[config.mk]
export PLATFORM = ihp-sg13g2
export DESIGN_NAME = ecc_sed_decoder
export DESIGN_NICKNAME = d
export VERILOG_FILES = /design/src/rtl/ecc_sed_pkg.sv /design/src/rtl/ecc_sed_err_cnt.sv /design/src/rtl/ecc_sed_decoder.sv
export SDC_FILE = /design/constraint.sdc
export NUM_CORES = 1
export LEC_CHECK = 0
export ABC_AREA = 1
export BUFFER_PORTS_ARGS = -buffer_cell sg13g2_buf_1
export CORE_MARGIN = 20
export CORE_UTILIZATION = 46
export CTS_CLUSTER_SIZE = 4
export DETAILED_ROUTE_END_ITERATION = 8
export HOLD_SLACK_MARGIN = 0.08
export PLACE_DENSITY = 0.77
export SETUP_SLACK_MARGIN = 0.4
export SLEW_MARGIN = 15
export SYNTH_ARGS = -nofsm -noshare
export SYNTH_HDL_FRONTEND = slang
export SYNTH_SLANG_ARGS = --single-unit
export TNS_END_PERCENT = 10
[constraint.sdc]
create_clock -name clk -period 1.14 [get_ports clk]
set_clock_uncertainty 0.15 [all_clocks]
set_input_delay 0.114 -clock clk [delete_from_list [all_inputs] [get_ports clk]]
set_output_delay 0.114 -clock clk [all_outputs]
set_load 0.02 [all_outputs]
[src/rtl/ecc_sed_pkg.sv]
// ecc_sed_pkg: shared definitions for the single-error-detect (SED) parity
// encoder/decoder pair.
//   DATA_W / CW_W   : default data and codeword widths (codeword = {parity, data})
//   ODD_PARITY_DEF  : default parity polarity (1 = valid codewords have odd weight)
//   cw_parity()     : XOR reduction of a codeword, zero-extended to PAR_MAX_W bits
package ecc_sed_pkg;

    localparam int DATA_W    = 12;
    localparam int CW_W      = DATA_W + 1;
    localparam bit ODD_PARITY_DEF = 1'b1;

    // Upper bound on codeword width accepted by cw_parity; callers zero-extend,
    // which leaves the XOR reduction unchanged.
    localparam int PAR_MAX_W = 64;

    function automatic logic cw_parity(input logic [PAR_MAX_W-1:0] cw);
        return ^cw;
    endfunction

endpackage

[src/rtl/ecc_sed_err_cnt.sv]
// ecc_sed_err_cnt: saturating error counter with sticky flag.
//   clk        : clock, rising edge
//   rst        : asynchronous reset, active low
//   err_inc    : an erroneous word is being accepted this cycle
//   err_clr    : synchronous clear; wins over a same-cycle err_inc
//   err_sticky : set by any counted error, held until err_clr
//   err_count  : number of counted errors, saturates at all-ones
module ecc_sed_err_cnt
    import ecc_sed_pkg::*;
#(
    parameter int ERR_CNT_W = 8
) (
    input  logic                 clk,
    input  logic                 rst,
    input  logic                 err_inc,
    input  logic                 err_clr,
    output logic                 err_sticky,
    output logic [ERR_CNT_W-1:0] err_count
);

    function automatic logic [ERR_CNT_W-1:0] sat_inc(input logic [ERR_CNT_W-1:0] c);
        return (&c) ? c : c + 1'b1;
    endfunction

    // Status stage: updates alongside the output register load
    always_ff @(posedge clk or negedge rst) begin
        if (!rst) begin
            err_sticky <= 1'b0;
            err_count  <= '0;
        end else if (err_clr) begin
            err_sticky <= 1'b0;
            err_count  <= '0;
        end else if (err_inc) begin
            err_sticky <= 1'b1;
            err_count  <= sat_inc(err_count);
        end
    end

endmodule

[src/rtl/ecc_sed_decoder.sv]
// ecc_sed_decoder: checks parity on {parity, data} codewords, strips the parity
// bit and presents the data word through a registered valid/ready stage.
// Optional build macro: ECC_SED_DROP_EN -- erroneous words are counted but
// never presented on the output (dec_err is then constant 0).
//   clk          : clock, rising edge
//   rst          : asynchronous reset, active low
//   enc_valid    : codeword present
//   enc_ready    : decoder can accept a codeword this cycle
//   enc_codeword : {parity, data[DATA_W-1:0]}
//   dec_valid    : decoded word held in the output register
//   dec_ready    : consumer takes the output this cycle
//   dec_data     : decoded data word
//   dec_err      : parity error on the presented word (qualified by dec_valid)
//   err_sticky   : set by any accepted erroneous word
//   err_count    : saturating count of accepted erroneous words
//   err_clr      : synchronous clear of err_sticky/err_count
module ecc_sed_decoder
    import ecc_sed_pkg::*;
#(
    parameter int DATA_W     = ecc_sed_pkg::DATA_W,
    parameter bit ODD_PARITY = ecc_sed_pkg::ODD_PARITY_DEF,
    parameter int ERR_CNT_W  = 8
) (
    input  logic                 clk,
    input  logic                 rst,
    input  logic                 enc_valid,
    output logic                 enc_ready,
    input  logic [DATA_W:0]      enc_codeword,
    output logic                 dec_valid,
    input  logic                 dec_ready,
    output logic [DATA_W-1:0]    dec_data,
    output logic                 dec_err,
    output logic                 err_sticky,
    output logic [ERR_CNT_W-1:0] err_count,
    input  logic                 err_clr
);

    logic [PAR_MAX_W-1:0] cw_ext;
    logic                 par_p0;
    logic                 err_p0;
    logic                 acc_p0;
    logic                 err_inc_p0;

    logic                 vld_p1;
    logic [DATA_W-1:0]    data_p1;

    // Input stage: combinational parity check and handshake
    assign cw_ext     = PAR_MAX_W'(enc_codeword);
    assign par_p0     = cw_parity(cw_ext);
    assign err_p0     = ODD_PARITY ? !par_p0 : par_p0;

    assign enc_ready  = !vld_p1 || dec_ready;
    assign acc_p0     = enc_valid && enc_ready;
    // acc_p0 is evaluated first so an X codeword with enc_valid low stays out
    assign err_inc_p0 = acc_p0 && err_p0;

`ifdef ECC_SED_DROP_EN
    logic load_p0;
    assign load_p0 = acc_p0 && !err_p0;

    // Output stage: only clean words are loaded
    always_ff @(posedge clk or negedge rst) begin
        if (!rst) begin
            vld_p1  <= 1'b0;
            data_p1 <= '0;
        end else if (load_p0) begin
            vld_p1  <= 1'b1;
            data_p1 <= enc_codeword[DATA_W-1:0];
        end else if (dec_ready) begin
            vld_p1  <= 1'b0;
        end
    end

    assign dec_err = 1'b0;
`else
    logic err_p1;

    // Output stage: every accepted word is loaded with its error flag
    always_ff @(posedge clk or negedge rst) begin
        if (!rst) begin
            vld_p1  <= 1'b0;
            data_p1 <= '0;
            err_p1  <= 1'b0;
        end else if (acc_p0) begin
            vld_p1  <= 1'b1;
            data_p1 <= enc_codeword[DATA_W-1:0];
            err_p1  <= err_p0;
        end else if (dec_ready) begin
            vld_p1  <= 1'b0;
        end
    end

    assign dec_err = err_p1;
`endif

    assign dec_valid = vld_p1;
    assign dec_data  = data_p1;

    ecc_sed_err_cnt #(
        .ERR_CNT_W (ERR_CNT_W)
    ) u_err_cnt (
        .clk        (clk),
        .rst        (rst),
        .err_inc    (err_inc_p0),
        .err_clr    (err_clr),
        .err_sticky (err_sticky),
        .err_count  (err_count)
    );

endmodule

==> flow_summary.json, run 1 <==
{
  "io_pins": 42,
  "post-route-util": 0.773,
  "drc": 0,
  "cts-htree-levels": 2,
  "hp-class": "input port to flip-flop",
  "taps": 0,
  "yosys_warnings": 1,
  "status": "finished, violations left",
  "initial_utilization": 0.493,
  "start_kind": "flip-flop",
  "num_antenna_cells": 0,
  "finalWorstSetupSlack_ns": -0.144,
  "grt_overflow": 0,
  "core_area_um2": 4380,
  "layout-drive-gt1-share": 0.343,
  "routed_wirelength_um": 5300,
  "critPathRequiredTime_ns": 1.07,
  "irDropWorstVdd_uv": 7470,
  "p_sw_w": 0.000465,
  "design_area_um2": 3380,
  "hpwl_um": 3750,
  "die_w_um": 109,
  "syn2layout_area_growth_pct": 56.7,
  "drv_cap": 0,
  "die_area_um2": 11800,
  "synth_sequential_area_ratio": 0.522,
  "netlist-cell-type-count": 20,
  "drt_iter0_drc": 78,
  "cts_buffer_depth": 2,
  "post_dp_cell_area_um2": 2670,
  "drv_fanout": 0,
  "fp.dieH_um": 109,
  "syn_avg_cell_area_um2": 17.4,
  "first_global_vias": 1137,
  "syn_nets": 142,
  "hold_buffers": 3,
  "rsz0062_at_grt": "true",
  "switching_share": 0.214,
  "failed_checks": "negative hold slack, negative setup slack",
  "root_buffer": "buf_2",
  "hold_violations": 2,
  "ant_nets": 0,
  "max_freq_mhz": 779,
  "comb_power_share": 0.283,
  "vias": 1182,
  "end_kind": "flip-flop",
  "clock_latency_ns": 0.19,
  "p_leak_nw": 98.6,
  "track_usage": 0.0609,
  "multi_input_area_um2": 978,
  "metal3_length_um": 2190,
  "p_seq_frac": 0.590,
  "antenna_found_initial": 0,
  "fillers": 172,
  "worst_slew_pin_slew_ns": 0.269,
  "whs_ns": -0.0540,
  "dp_slack_ns": -0.270,
  "cp.arrival_ns": 1.21,
  "internal_power_w": 0.00171,
  "syn-instance-count": 124,
  "cts_buffers": 5,
  "worst-setup-path-type": "flip-flop to flip-flop",
  "finalSetupViolCount": 8,
  "critPathMaxFanout": 5,
  "grt_pass1_wl_um": 7830,
  "cts_tree": "built",
  "gp_congestion": 0.546,
  "synthesis.area_um2": 2160,
  "nNetsFinal": 233,
  "viasPerCell": 5.47,
  "cts.sinks": 23,
  "clkTransAtPathRegs_ns": 0.07,
  "avgRoutedWirePerCell_um": 24.5,
  "max-slew-margin-rel": 0.893,
  "powerDensity_nw_per_um2": 642,
  "finalMaxSlewViolations": 0,
  "synth-seq-cells": 23,
  "drtPass1Iterations": 4,
  "power_frac_clock": 0.127,
  "rows": 17,
  "fin_crit_ns": 1.28,
  "portBuffers": 41,
  "wl_metal4_um": 147,
  "seq_area_um2": 1160,
  "wl_metal2_um": 2960,
  "fin_crit_sh": 1.13,
  "grt_start_max_net_pins": 9
}
cells in the final DEF (no fill, tap or decap), types with 2 or more instances in the layout:
| cell type | n |
|---|---|
| dlygate4sd3_1 | 3 |
| inv_1 | 5 |
| xnor2_1 | 7 |
| nor2b_2 | 2 |
| mux2_1 | 11 |
| buf_8 | 22 |
| buf_16 | 3 |
| buf_2 | 11 |
| nor3_1 | 5 |
| o21ai_1 | 2 |
| inv_2 | 2 |
| dfrbpq_2 | 19 |
| nand3_1 | 9 |
| nand2_1 | 23 |
| nand2_2 | 12 |
| nor2_1 | 10 |
| dfrbpq_1 | 4 |
| xor2_1 | 5 |
| buf_1 | 55 |
| a21oi_1 | 2 |
layout make-up:
| type | instances | area share |
|---|---|---|
| Clock buffer | 7 | 0.0177 |
| Clock inverter | 1 | 0.00161 |
| Inverter | 6 | 0.0107 |
| Multi-Input combinational cell | 92 | 0.289 |
| Sequential cell | 23 | 0.343 |
| Timing Repair Buffer | 87 | 0.338 |
synthesized netlist by cell type, drive strengths merged:
cell	instances	share of area
and2	1	0.0050
xor2	5	0.034
nand2b	2	0.0084
nand3	9	0.038
nor2	10	0.034
mux2	11	0.092
nor2b	2	0.012
inv	6	0.017
nor3	5	0.021
o21ai	2	0.0084
a21oi	2	0.0084
buf	3	0.021
or2	1	0.0050
xnor2	7	0.047
nand2	35	0.13
dfrbpq	23	0.52
cells by family after synthesis:
family                 synth area share
multiplexers                     0.0924
AO/OA/AOI/OAI                    0.0168
XOR/XNOR                         0.0807
AND/OR/NAND/NOR                   0.250
buffers and inverters            0.0378
flip-flops                        0.522
repair_timing:
item,CTS,global route
endpoints found under the hold margin,19,12
gates resized for setup,70,12
pin swaps,10,3
setup buffers,7,1
setup endpoints to repair,47,47
metrics by stage:
| step | hold WS [ns] | total power, W | cells | TNS (ns) |
|---|---|---|---|---|
| 2_1_floorplan | 0.0610 | 0.00148 | 124 | -1.41 |
| 3_3_place_gp | 0.131 | 0.00162 | 197 | -1.36 |
| 3_5_place_dp | 0.137 | 0.00164 | 197 | -2.16 |
| 4_1_cts | -0.0609 | 0.00214 | 215 | -0.910 |
| 5_1_grt | -0.0717 | 0.00225 | 216 | -1.96 |
| 6_report | -0.0540 | 0.00217 | 216 | -1.11 |
critical path: stages, from the launching register on:
cell and delay, ns:
dfrbpq_2 0.21, nand2_2 0.06, nor2b_2 0.05, and2_2 0.12, nand2_2 0.06, nor2b_2 0.07, nand2_2 0.06, inv_2 0.04
nand2_2 0.04, nand3_1 0.09, buf_1 0.10, nand3_1 0.09, nand2_1 0.05
sequential cells by signal (all words and copies together) (netlist names):
register,flops
dec_err,1
dec_data,12
u_err_cnt.err_count,8
u_err_cnt.err_sticky,1
dec_valid,1
layer usage:
layer   track usage  part of all wire  up-vias
Metal5            0                 0        -
Metal4            0             0.028        0
Metal3       0.0878              0.41       26
Metal2        0.166              0.56      556
Metal1            -                 -      600
power groups by stage:
stage / sequential, W / clock (W) / combinational, W
2_1_floorplan: 0.00132 / 0 / 0.000160
3_3_place_gp: 0.00125 / 0 / 0.000368
3_5_place_dp: 0.00126 / 0 / 0.000381
4_1_cts: 0.00128 / 0.000284 / 0.000574
5_1_grt: 0.00128 / 0.000315 / 0.000652
6_report: 0.00128 / 0.000276 / 0.000615
worst paths after layout:
path | startpoint | to | slack, ns | cells past startpoint
worst min-delay path | err_clr | u_err_cnt.err_sticky$_DFFE_PN0P_ | -0.05 | 2
worst max register to register | u_err_cnt.err_count[0]$_DFFE_PN0P_ | u_err_cnt.err_count[4]$_DFFE_PN0P_ | -0.14 | 12
max in group asynchronous | rst | u_err_cnt.err_count[2]$_DFFE_PN0P_ | 0.48 | 2
worst min register to register | dec_data[8]$_DFFE_PN0P_ | dec_data[8]$_DFFE_PN0P_ | 0.16 | 2
worst max-delay path | u_err_cnt.err_count[0]$_DFFE_PN0P_ | u_err_cnt.err_count[4]$_DFFE_PN0P_ | -0.14 | 12
min in group asynchronous | rst | u_err_cnt.err_count[1]$_DFFE_PN0P_ | 0.18 | 2
No activity file was read; power rests on OpenSTA's default activity.
==> run 2: changes to the inputs <==
- CORE_UTILIZATION: 46 -> 55
- PLACE_DENSITY: 0.77 -> 0.86
- clock period: 1.14 -> 1.64 ns (I/O delays scaled with it)
==> run 2 against run 1 <==
  * Cell count down 1.4%
  * Combinational power is 53% lower
  * The run now ends clean
  * Setup slack better by 0.47 ns
  * Flip-flop and latch count is the same
  * Largest cell class unchanged
==> flow_summary.json, run 2 (synthesis results as in run 1) <==
{
  "status": "completed",
  "track_usage": 0.0708,
  "fp.dieH_um": 103,
  "cp.arrival_ns": 1.24,
  "avgRoutedWirePerCell_um": 23.9,
  "nNetsFinal": 230,
  "end_kind": "flip-flop",
  "drv_cap": 0,
  "hpwl_um": 3430,
  "finalSetupViolCount": 0,
  "layout-drive-gt1-share": 0.108,
  "rsz0062_at_grt": "true",
  "start_kind": "flip-flop",
  "worst_slew_pin_slew_ns": 0.234,
  "hold_depth": 5,
  "r2r_start": "u_err_cnt.err_count[0]$_DFFE_PN0P_",
  "syn2layout_area_growth_pct": 36.2,
  "crit_path_frequent_cell": "nand2_2",
  "cts_buffer_depth": 2,
  "fillers": 139,
  "grt_pass1_wl_um": 8020,
  "initial_utilization": 0.610,
  "rows": 15,
  "die_area_um2": 10500,
  "cpLargestDelayFamily": "simple AND/OR/NAND/NOR gates",
  "clkTransAtPathRegs_ns": 0.07,
  "path_buf_inv": 2,
  "irDropWorstVdd_uv": 4990,
  "ant_nets": 0,
  "cts_buffers": 5,
  "grt_overflow": 0,
  "root_buffer": "buf_2",
  "hp-class": "input port to flip-flop",
  "worstReg2RegEnd": "u_err_cnt.err_count[5]$_DFFE_PN0P_",
  "portBuffers": 41,
  "die_w_um": 103,
  "p_leak_nw": 58.7,
  "drt_iter0_drc": 101,
  "startpoint": "u_err_cnt.err_count[0]$_DFFE_PN0P_",
  "hold_start": "enc_valid",
  "powerDensity_nw_per_um2": 456,
  "grt_start_max_net_pins": 9,
  "cts-htree-levels": 2,
  "drtPass1Iterations": 4,
  "vias": 1173,
  "gp_congestion": 0.531,
  "cp_slowest_cell": "dfrbpq_2",
  "reg2reg_slack_ns": 0.33,
  "finalMaxSlewViolations": 0,
  "critPathRequiredTime_ns": 1.57,
  "antenna_found_initial": 0,
  "core_area_um2": 3540,
  "slowest_delay_ns": 0.21,
  "max_freq_mhz": 763,
  "fin_tns_setup_ns": 0,
  "routed_wirelength_um": 5100,
  "fin_crit_sh": 0.799,
  "power.total_w": 0.00134,
  "critPathMaxFanout": 3,
  "cts_tree": "built",
  "hold_violations": 0,
  "clock_latency_ns": 0.20,
  "largest_reg_flops": 12,
  "max-slew-margin-rel": 0.907,
  "cts.sinks": 23,
  "drc": 0,
  "drv_fanout": 0,
  "io_pins": 42,
  "crit_chain": "nand2_2 -> nor2b_2 -> and2_2 -> nand2_2 -> nor2b_2 -> nand2_2 -> inv_2 -> nand2_2 -> nand3_1 -> buf_2 -> nand3_1 -> nand2_1",
  "hold_path_end": "dec_err$_DFFE_PN0P_",
  "layout_commonest_cell": "buf_1",
  "taps": 0,
  "rr_worst_depth": 12,
  "worst-setup-path-type": "flip-flop to flip-flop",
  "num_antenna_cells": 0,
  "layout_common_cells": "buf_1, nand2_1, dfrbpq_1",
  "first_global_vias": 1174,
  "fin_crit_ns": 1.31,
  "viasPerCell": 5.51
}
run 2: changes by cell type in the layout (fill, tap and decap cells not counted), sizes merged:
cell         delta
buf            -15
dlygate4sd3    +12
run 2: layout make-up:
type                            count  area [µm²]  share of cell area
Timing Repair Buffer               84         749               0.255
Clock inverter                      1        5.44             0.00185
Clock buffer                        7        59.9              0.0204
Inverter                            6        36.3              0.0123
Multi-Input combinational cell     92         958               0.326
Sequential cell                    23        1130               0.385
run 2: per-stage QoR:
step,hold WS [ns],util,cell area (µm²),worst slack [ns],instances
2_1_floorplan,0.111,-,2160,0.349,124
3_3_place_gp,0.125,0.699,2470,0.270,170
3_5_place_dp,0.152,0.699,2470,0.211,170
4_1_cts,0.102,0.827,2920,0.374,212
5_1_grt,0.140,0.831,2940,0.263,213
6_report,0.120,0.831,2940,0.330,213
run 2: tightest hold or removal path, cell delays in order:
cell     delay, ns
buf_1         0.06
nand2_2       0.04
a21oi_1       0.05
nand2_1       0.07
nand2_1       0.06
run 2: per-layer routing:
| layer | up-vias | global-route usage | part of all wire | wire length, µm |
|---|---|---|---|---|
| Metal1 | 593 | - | - | - |
| Metal2 | 525 | 0.198 | 0.56 | 2830 |
| Metal3 | 55 | 0.0974 | 0.39 | 1980 |
| Metal4 | 0 | 0.00229 | 0.055 | 282 |
| Metal5 | - | 0 | 0 | 0 |
run 2: worst max-delay path by stage:
stage / end / slack, ns / cells after the start
2_1_floorplan: u_err_cnt.err_count[0]$_DFFE_PN0P_ / 0.35 / 13
3_3_place_gp: u_err_cnt.err_count[3]$_DFFE_PN0P_ / 0.27 / 10
3_5_place_dp: u_err_cnt.err_count[4]$_DFFE_PN0P_ / 0.21 / 10
4_1_cts: u_err_cnt.err_count[0]$_DFFE_PN0P_ / 0.37 / 12
5_1_grt: u_err_cnt.err_count[6]$_DFFE_PN0P_ / 0.26 / 12
6_report: u_err_cnt.err_count[5]$_DFFE_PN0P_ / 0.33 / 12
run 2: timing repair:
action,4_1_cts,5_1_grt
setup buffers,19,1
gates resized for setup,1,2
pin swaps,3,0
hold buffers,15,0
endpoints found under the hold margin,17,0
setup endpoints to repair,7,8
run 2: power by group:
group	switching (W)	internal (W)
sequential	0.0000259	0.000837
combinational	0.000159	0.000127
clock	0.000116	0.0000763
total	0.000301	0.00104
==> run 3: changes to the inputs <==
- CORE_UTILIZATION: 55 -> 51
- PLACE_DENSITY: 0.86 -> 0.8
- clock period: 1.64 -> 1.3 ns (I/O delays scaled with it)
==> run 3 against run 2 <==
  * The run now ends with negative setup slack unresolved
  * Flip-flop and latch count stayed put
  * Clock power increased by 27%
  * Utilization fell by 8.2 points
  * Critical path depth increased by 1
  * Combinational power rose by 26%
  * Fmax rose by 0.66%
  * Clock-buffer cell count is the same
  * Largest cell class unchanged
  * Highest routed layer unchanged
==> flow_summary.json, run 3 (synthesis results as in run 1) <==
{
  "grt_start_max_net_pins": 9,
  "cp_slowest_cell": "dfrbpq_2",
  "fin_crit_sh": 1.00,
  "layout-drive-gt1-share": 0.159,
  "drv_fanout": 0,
  "root_buffer": "buf_2",
  "nNetsFinal": 225,
  "crit_path_frequent_cell": "buf_1",
  "largest_reg_flops": 12,
  "die_w_um": 105,
  "grt_pass1_wl_um": 7650,
  "cts_buffers": 5,
  "cpLargestDelayFamily": "buffers and inverters",
  "initial_utilization": 0.551,
  "io_pins": 42,
  "path_buf_inv": 7,
  "powerDensity_nw_per_um2": 576,
  "fp.dieH_um": 105,
  "instances_no_fill": 208,
  "layout_common_cells": "buf_1, nand2_1, dfrbpq_1",
  "num_antenna_cells": 0,
  "rows": 16,
  "die_area_um2": 11000,
  "critPathRequiredTime_ns": 1.24,
  "status": "finished, violations left",
  "hold_depth": 3,
  "worst_slew_pin_slew_ns": 0.218,
  "ant_nets": 0,
  "hpwl_um": 3580,
  "critical_path_depth": 13,
  "first_global_vias": 1207,
  "portBuffers": 41,
  "whs_ns": 0.00202,
  "core_area_um2": 3920,
  "rsz0062_at_grt": "true",
  "wl_metal2_um": 2710,
  "max-slew-margin-rel": 0.913,
  "syn2layout_area_growth_pct": 36.1,
  "end_kind": "flip-flop",
  "hold_buffers": 14,
  "hold_violations": 0,
  "vias": 1125,
  "failed_checks": "negative setup slack",
  "grt_overflow": 0,
  "p_leak_nw": 81.8,
  "max_freq_mhz": 768,
  "cp.arrival_ns": 1.24,
  "cts-htree-levels": 2,
  "cts_buffer_depth": 2,
  "post-route-util": 0.750,
  "drtPass1Iterations": 4,
  "wl_metal4_um": 193,
  "drc": 0,
  "drv_cap": 0,
  "finalWorstSetupSlack_ns": -0.00145,
  "track_usage": 0.0651,
  "viasPerCell": 5.41,
  "taps": 0,
  "clock_latency_ns": 0.20,
  "finalSetupViolCount": 1,
  "hp-class": "input port to flip-flop",
  "avgRoutedWirePerCell_um": 23.1,
  "routed_wirelength_um": 4800,
  "cts.sinks": 23,
  "clkTransAtPathRegs_ns": 0.07,
  "gp_congestion": 0.504,
  "rr_worst_depth": 13,
  "critPathMaxFanout": 2,
  "irDropWorstVdd_uv": 5590,
  "drt_iter0_drc": 67,
  "fin_crit_ns": 1.30,
  "cts_tree": "built",
  "slowest_delay_ns": 0.21,
  "antenna_found_initial": 0,
  "layout_commonest_cell": "buf_1",
  "start_kind": "flip-flop",
  "dp.cells": 174,
  "finalMaxSlewViolations": 0,
  "worst-setup-path-type": "flip-flop to flip-flop",
  "metal3_length_um": 1900,
  "crit_chain": "nand2_2 -> nor2b_2 -> buf_1 -> buf_1 -> buf_1 -> buf_1 -> buf_1 -> buf_1 -> buf_2 -> o21ai_1 -> nor2_1 -> nand2_1 -> nand2_1"
}
## run 3: cell type report
type	instances	area, µm²
clock inverter	1	5.44
inverter	6	36.3
timing repair buffer	79	746
clock buffer	7	59.9
sequential	23	1130
multi-input combinational	92	958
fill	178	982
## run 3: worst paths after layout
kind	to	slack [ns]	start
max	u_err_cnt.err_count[3]$_DFFE_PN0P_	-0.001	u_err_cnt.err_count[1]$_DFFE_PN0P_
min	dec_valid$_DFFE_PN0P_	0.002	dec_ready
max reg2reg	u_err_cnt.err_count[3]$_DFFE_PN0P_	-0.001	u_err_cnt.err_count[1]$_DFFE_PN0P_
min reg2reg	dec_data[8]$_DFFE_PN0P_	0.15	dec_data[8]$_DFFE_PN0P_
max in group asynchronous	u_err_cnt.err_count[6]$_DFFE_PN0P_	0.50	rst
min in group asynchronous	dec_data[8]$_DFFE_PN0P_	0.18	rst
## run 3: where the power goes
part / internal [W] / switching, W
Sequential: 0.00106 / 0.0000299
Combinational: 0.000166 / 0.000195
Clock: 0.0000964 / 0.000149
Total: 0.00132 / 0.000374
## run 3: layer usage
layer | vias to the layer above | share of wire | global-route usage
Metal1 | 586 | - | -
Metal2 | 507 | 0.56 | 0.178
Metal3 | 32 | 0.40 | 0.0914
Metal4 | 0 | 0.040 | 0.00315
Metal5 | - | 0 | 0
## run 3: stage by stage
| stage | setup TNS (ns) | total power [W] | worst slack (ns) | area [µm²] |
|---|---|---|---|---|
| floorplan | 0 | 0.00130 | 0.00854 | 2160 |
| global placement | -0.0280 | 0.00140 | -0.0121 | 2510 |
| detailed placement | -0.481 | 0.00142 | -0.0803 | 2510 |
| CTS | 0 | 0.00168 | 0.0103 | 2890 |
| global route | -0.630 | 0.00176 | -0.133 | 2940 |
| finish | -0.00145 | 0.00169 | -0.00145 | 2940 |
## run 3: what timing repair did
| item | 4_1_cts | 5_1_grt |
|---|---|---|
| endpoints found under the setup margin | 25 | 31 |
| cloned | 0 | 0 |
| resized for setup | 0 | 15 |
| hold endpoints to repair | 20 | 1 |
| pin swaps | 3 | 11 |
| setup buffers | 12 | 0 |
## run 3: worst register-to-register path, stage delays in order (launching register included)
cell and delay, ns:
dfrbpq_2 0.21, nand2_2 0.05, nor2b_2 0.06, buf_1 0.08
buf_1 0.08, buf_1 0.07, buf_1 0.06, buf_1 0.06
buf_1 0.07, buf_2 0.08, o21ai_1 0.06, nor2_1 0.06
nand2_1 0.06, nand2_1 0.04
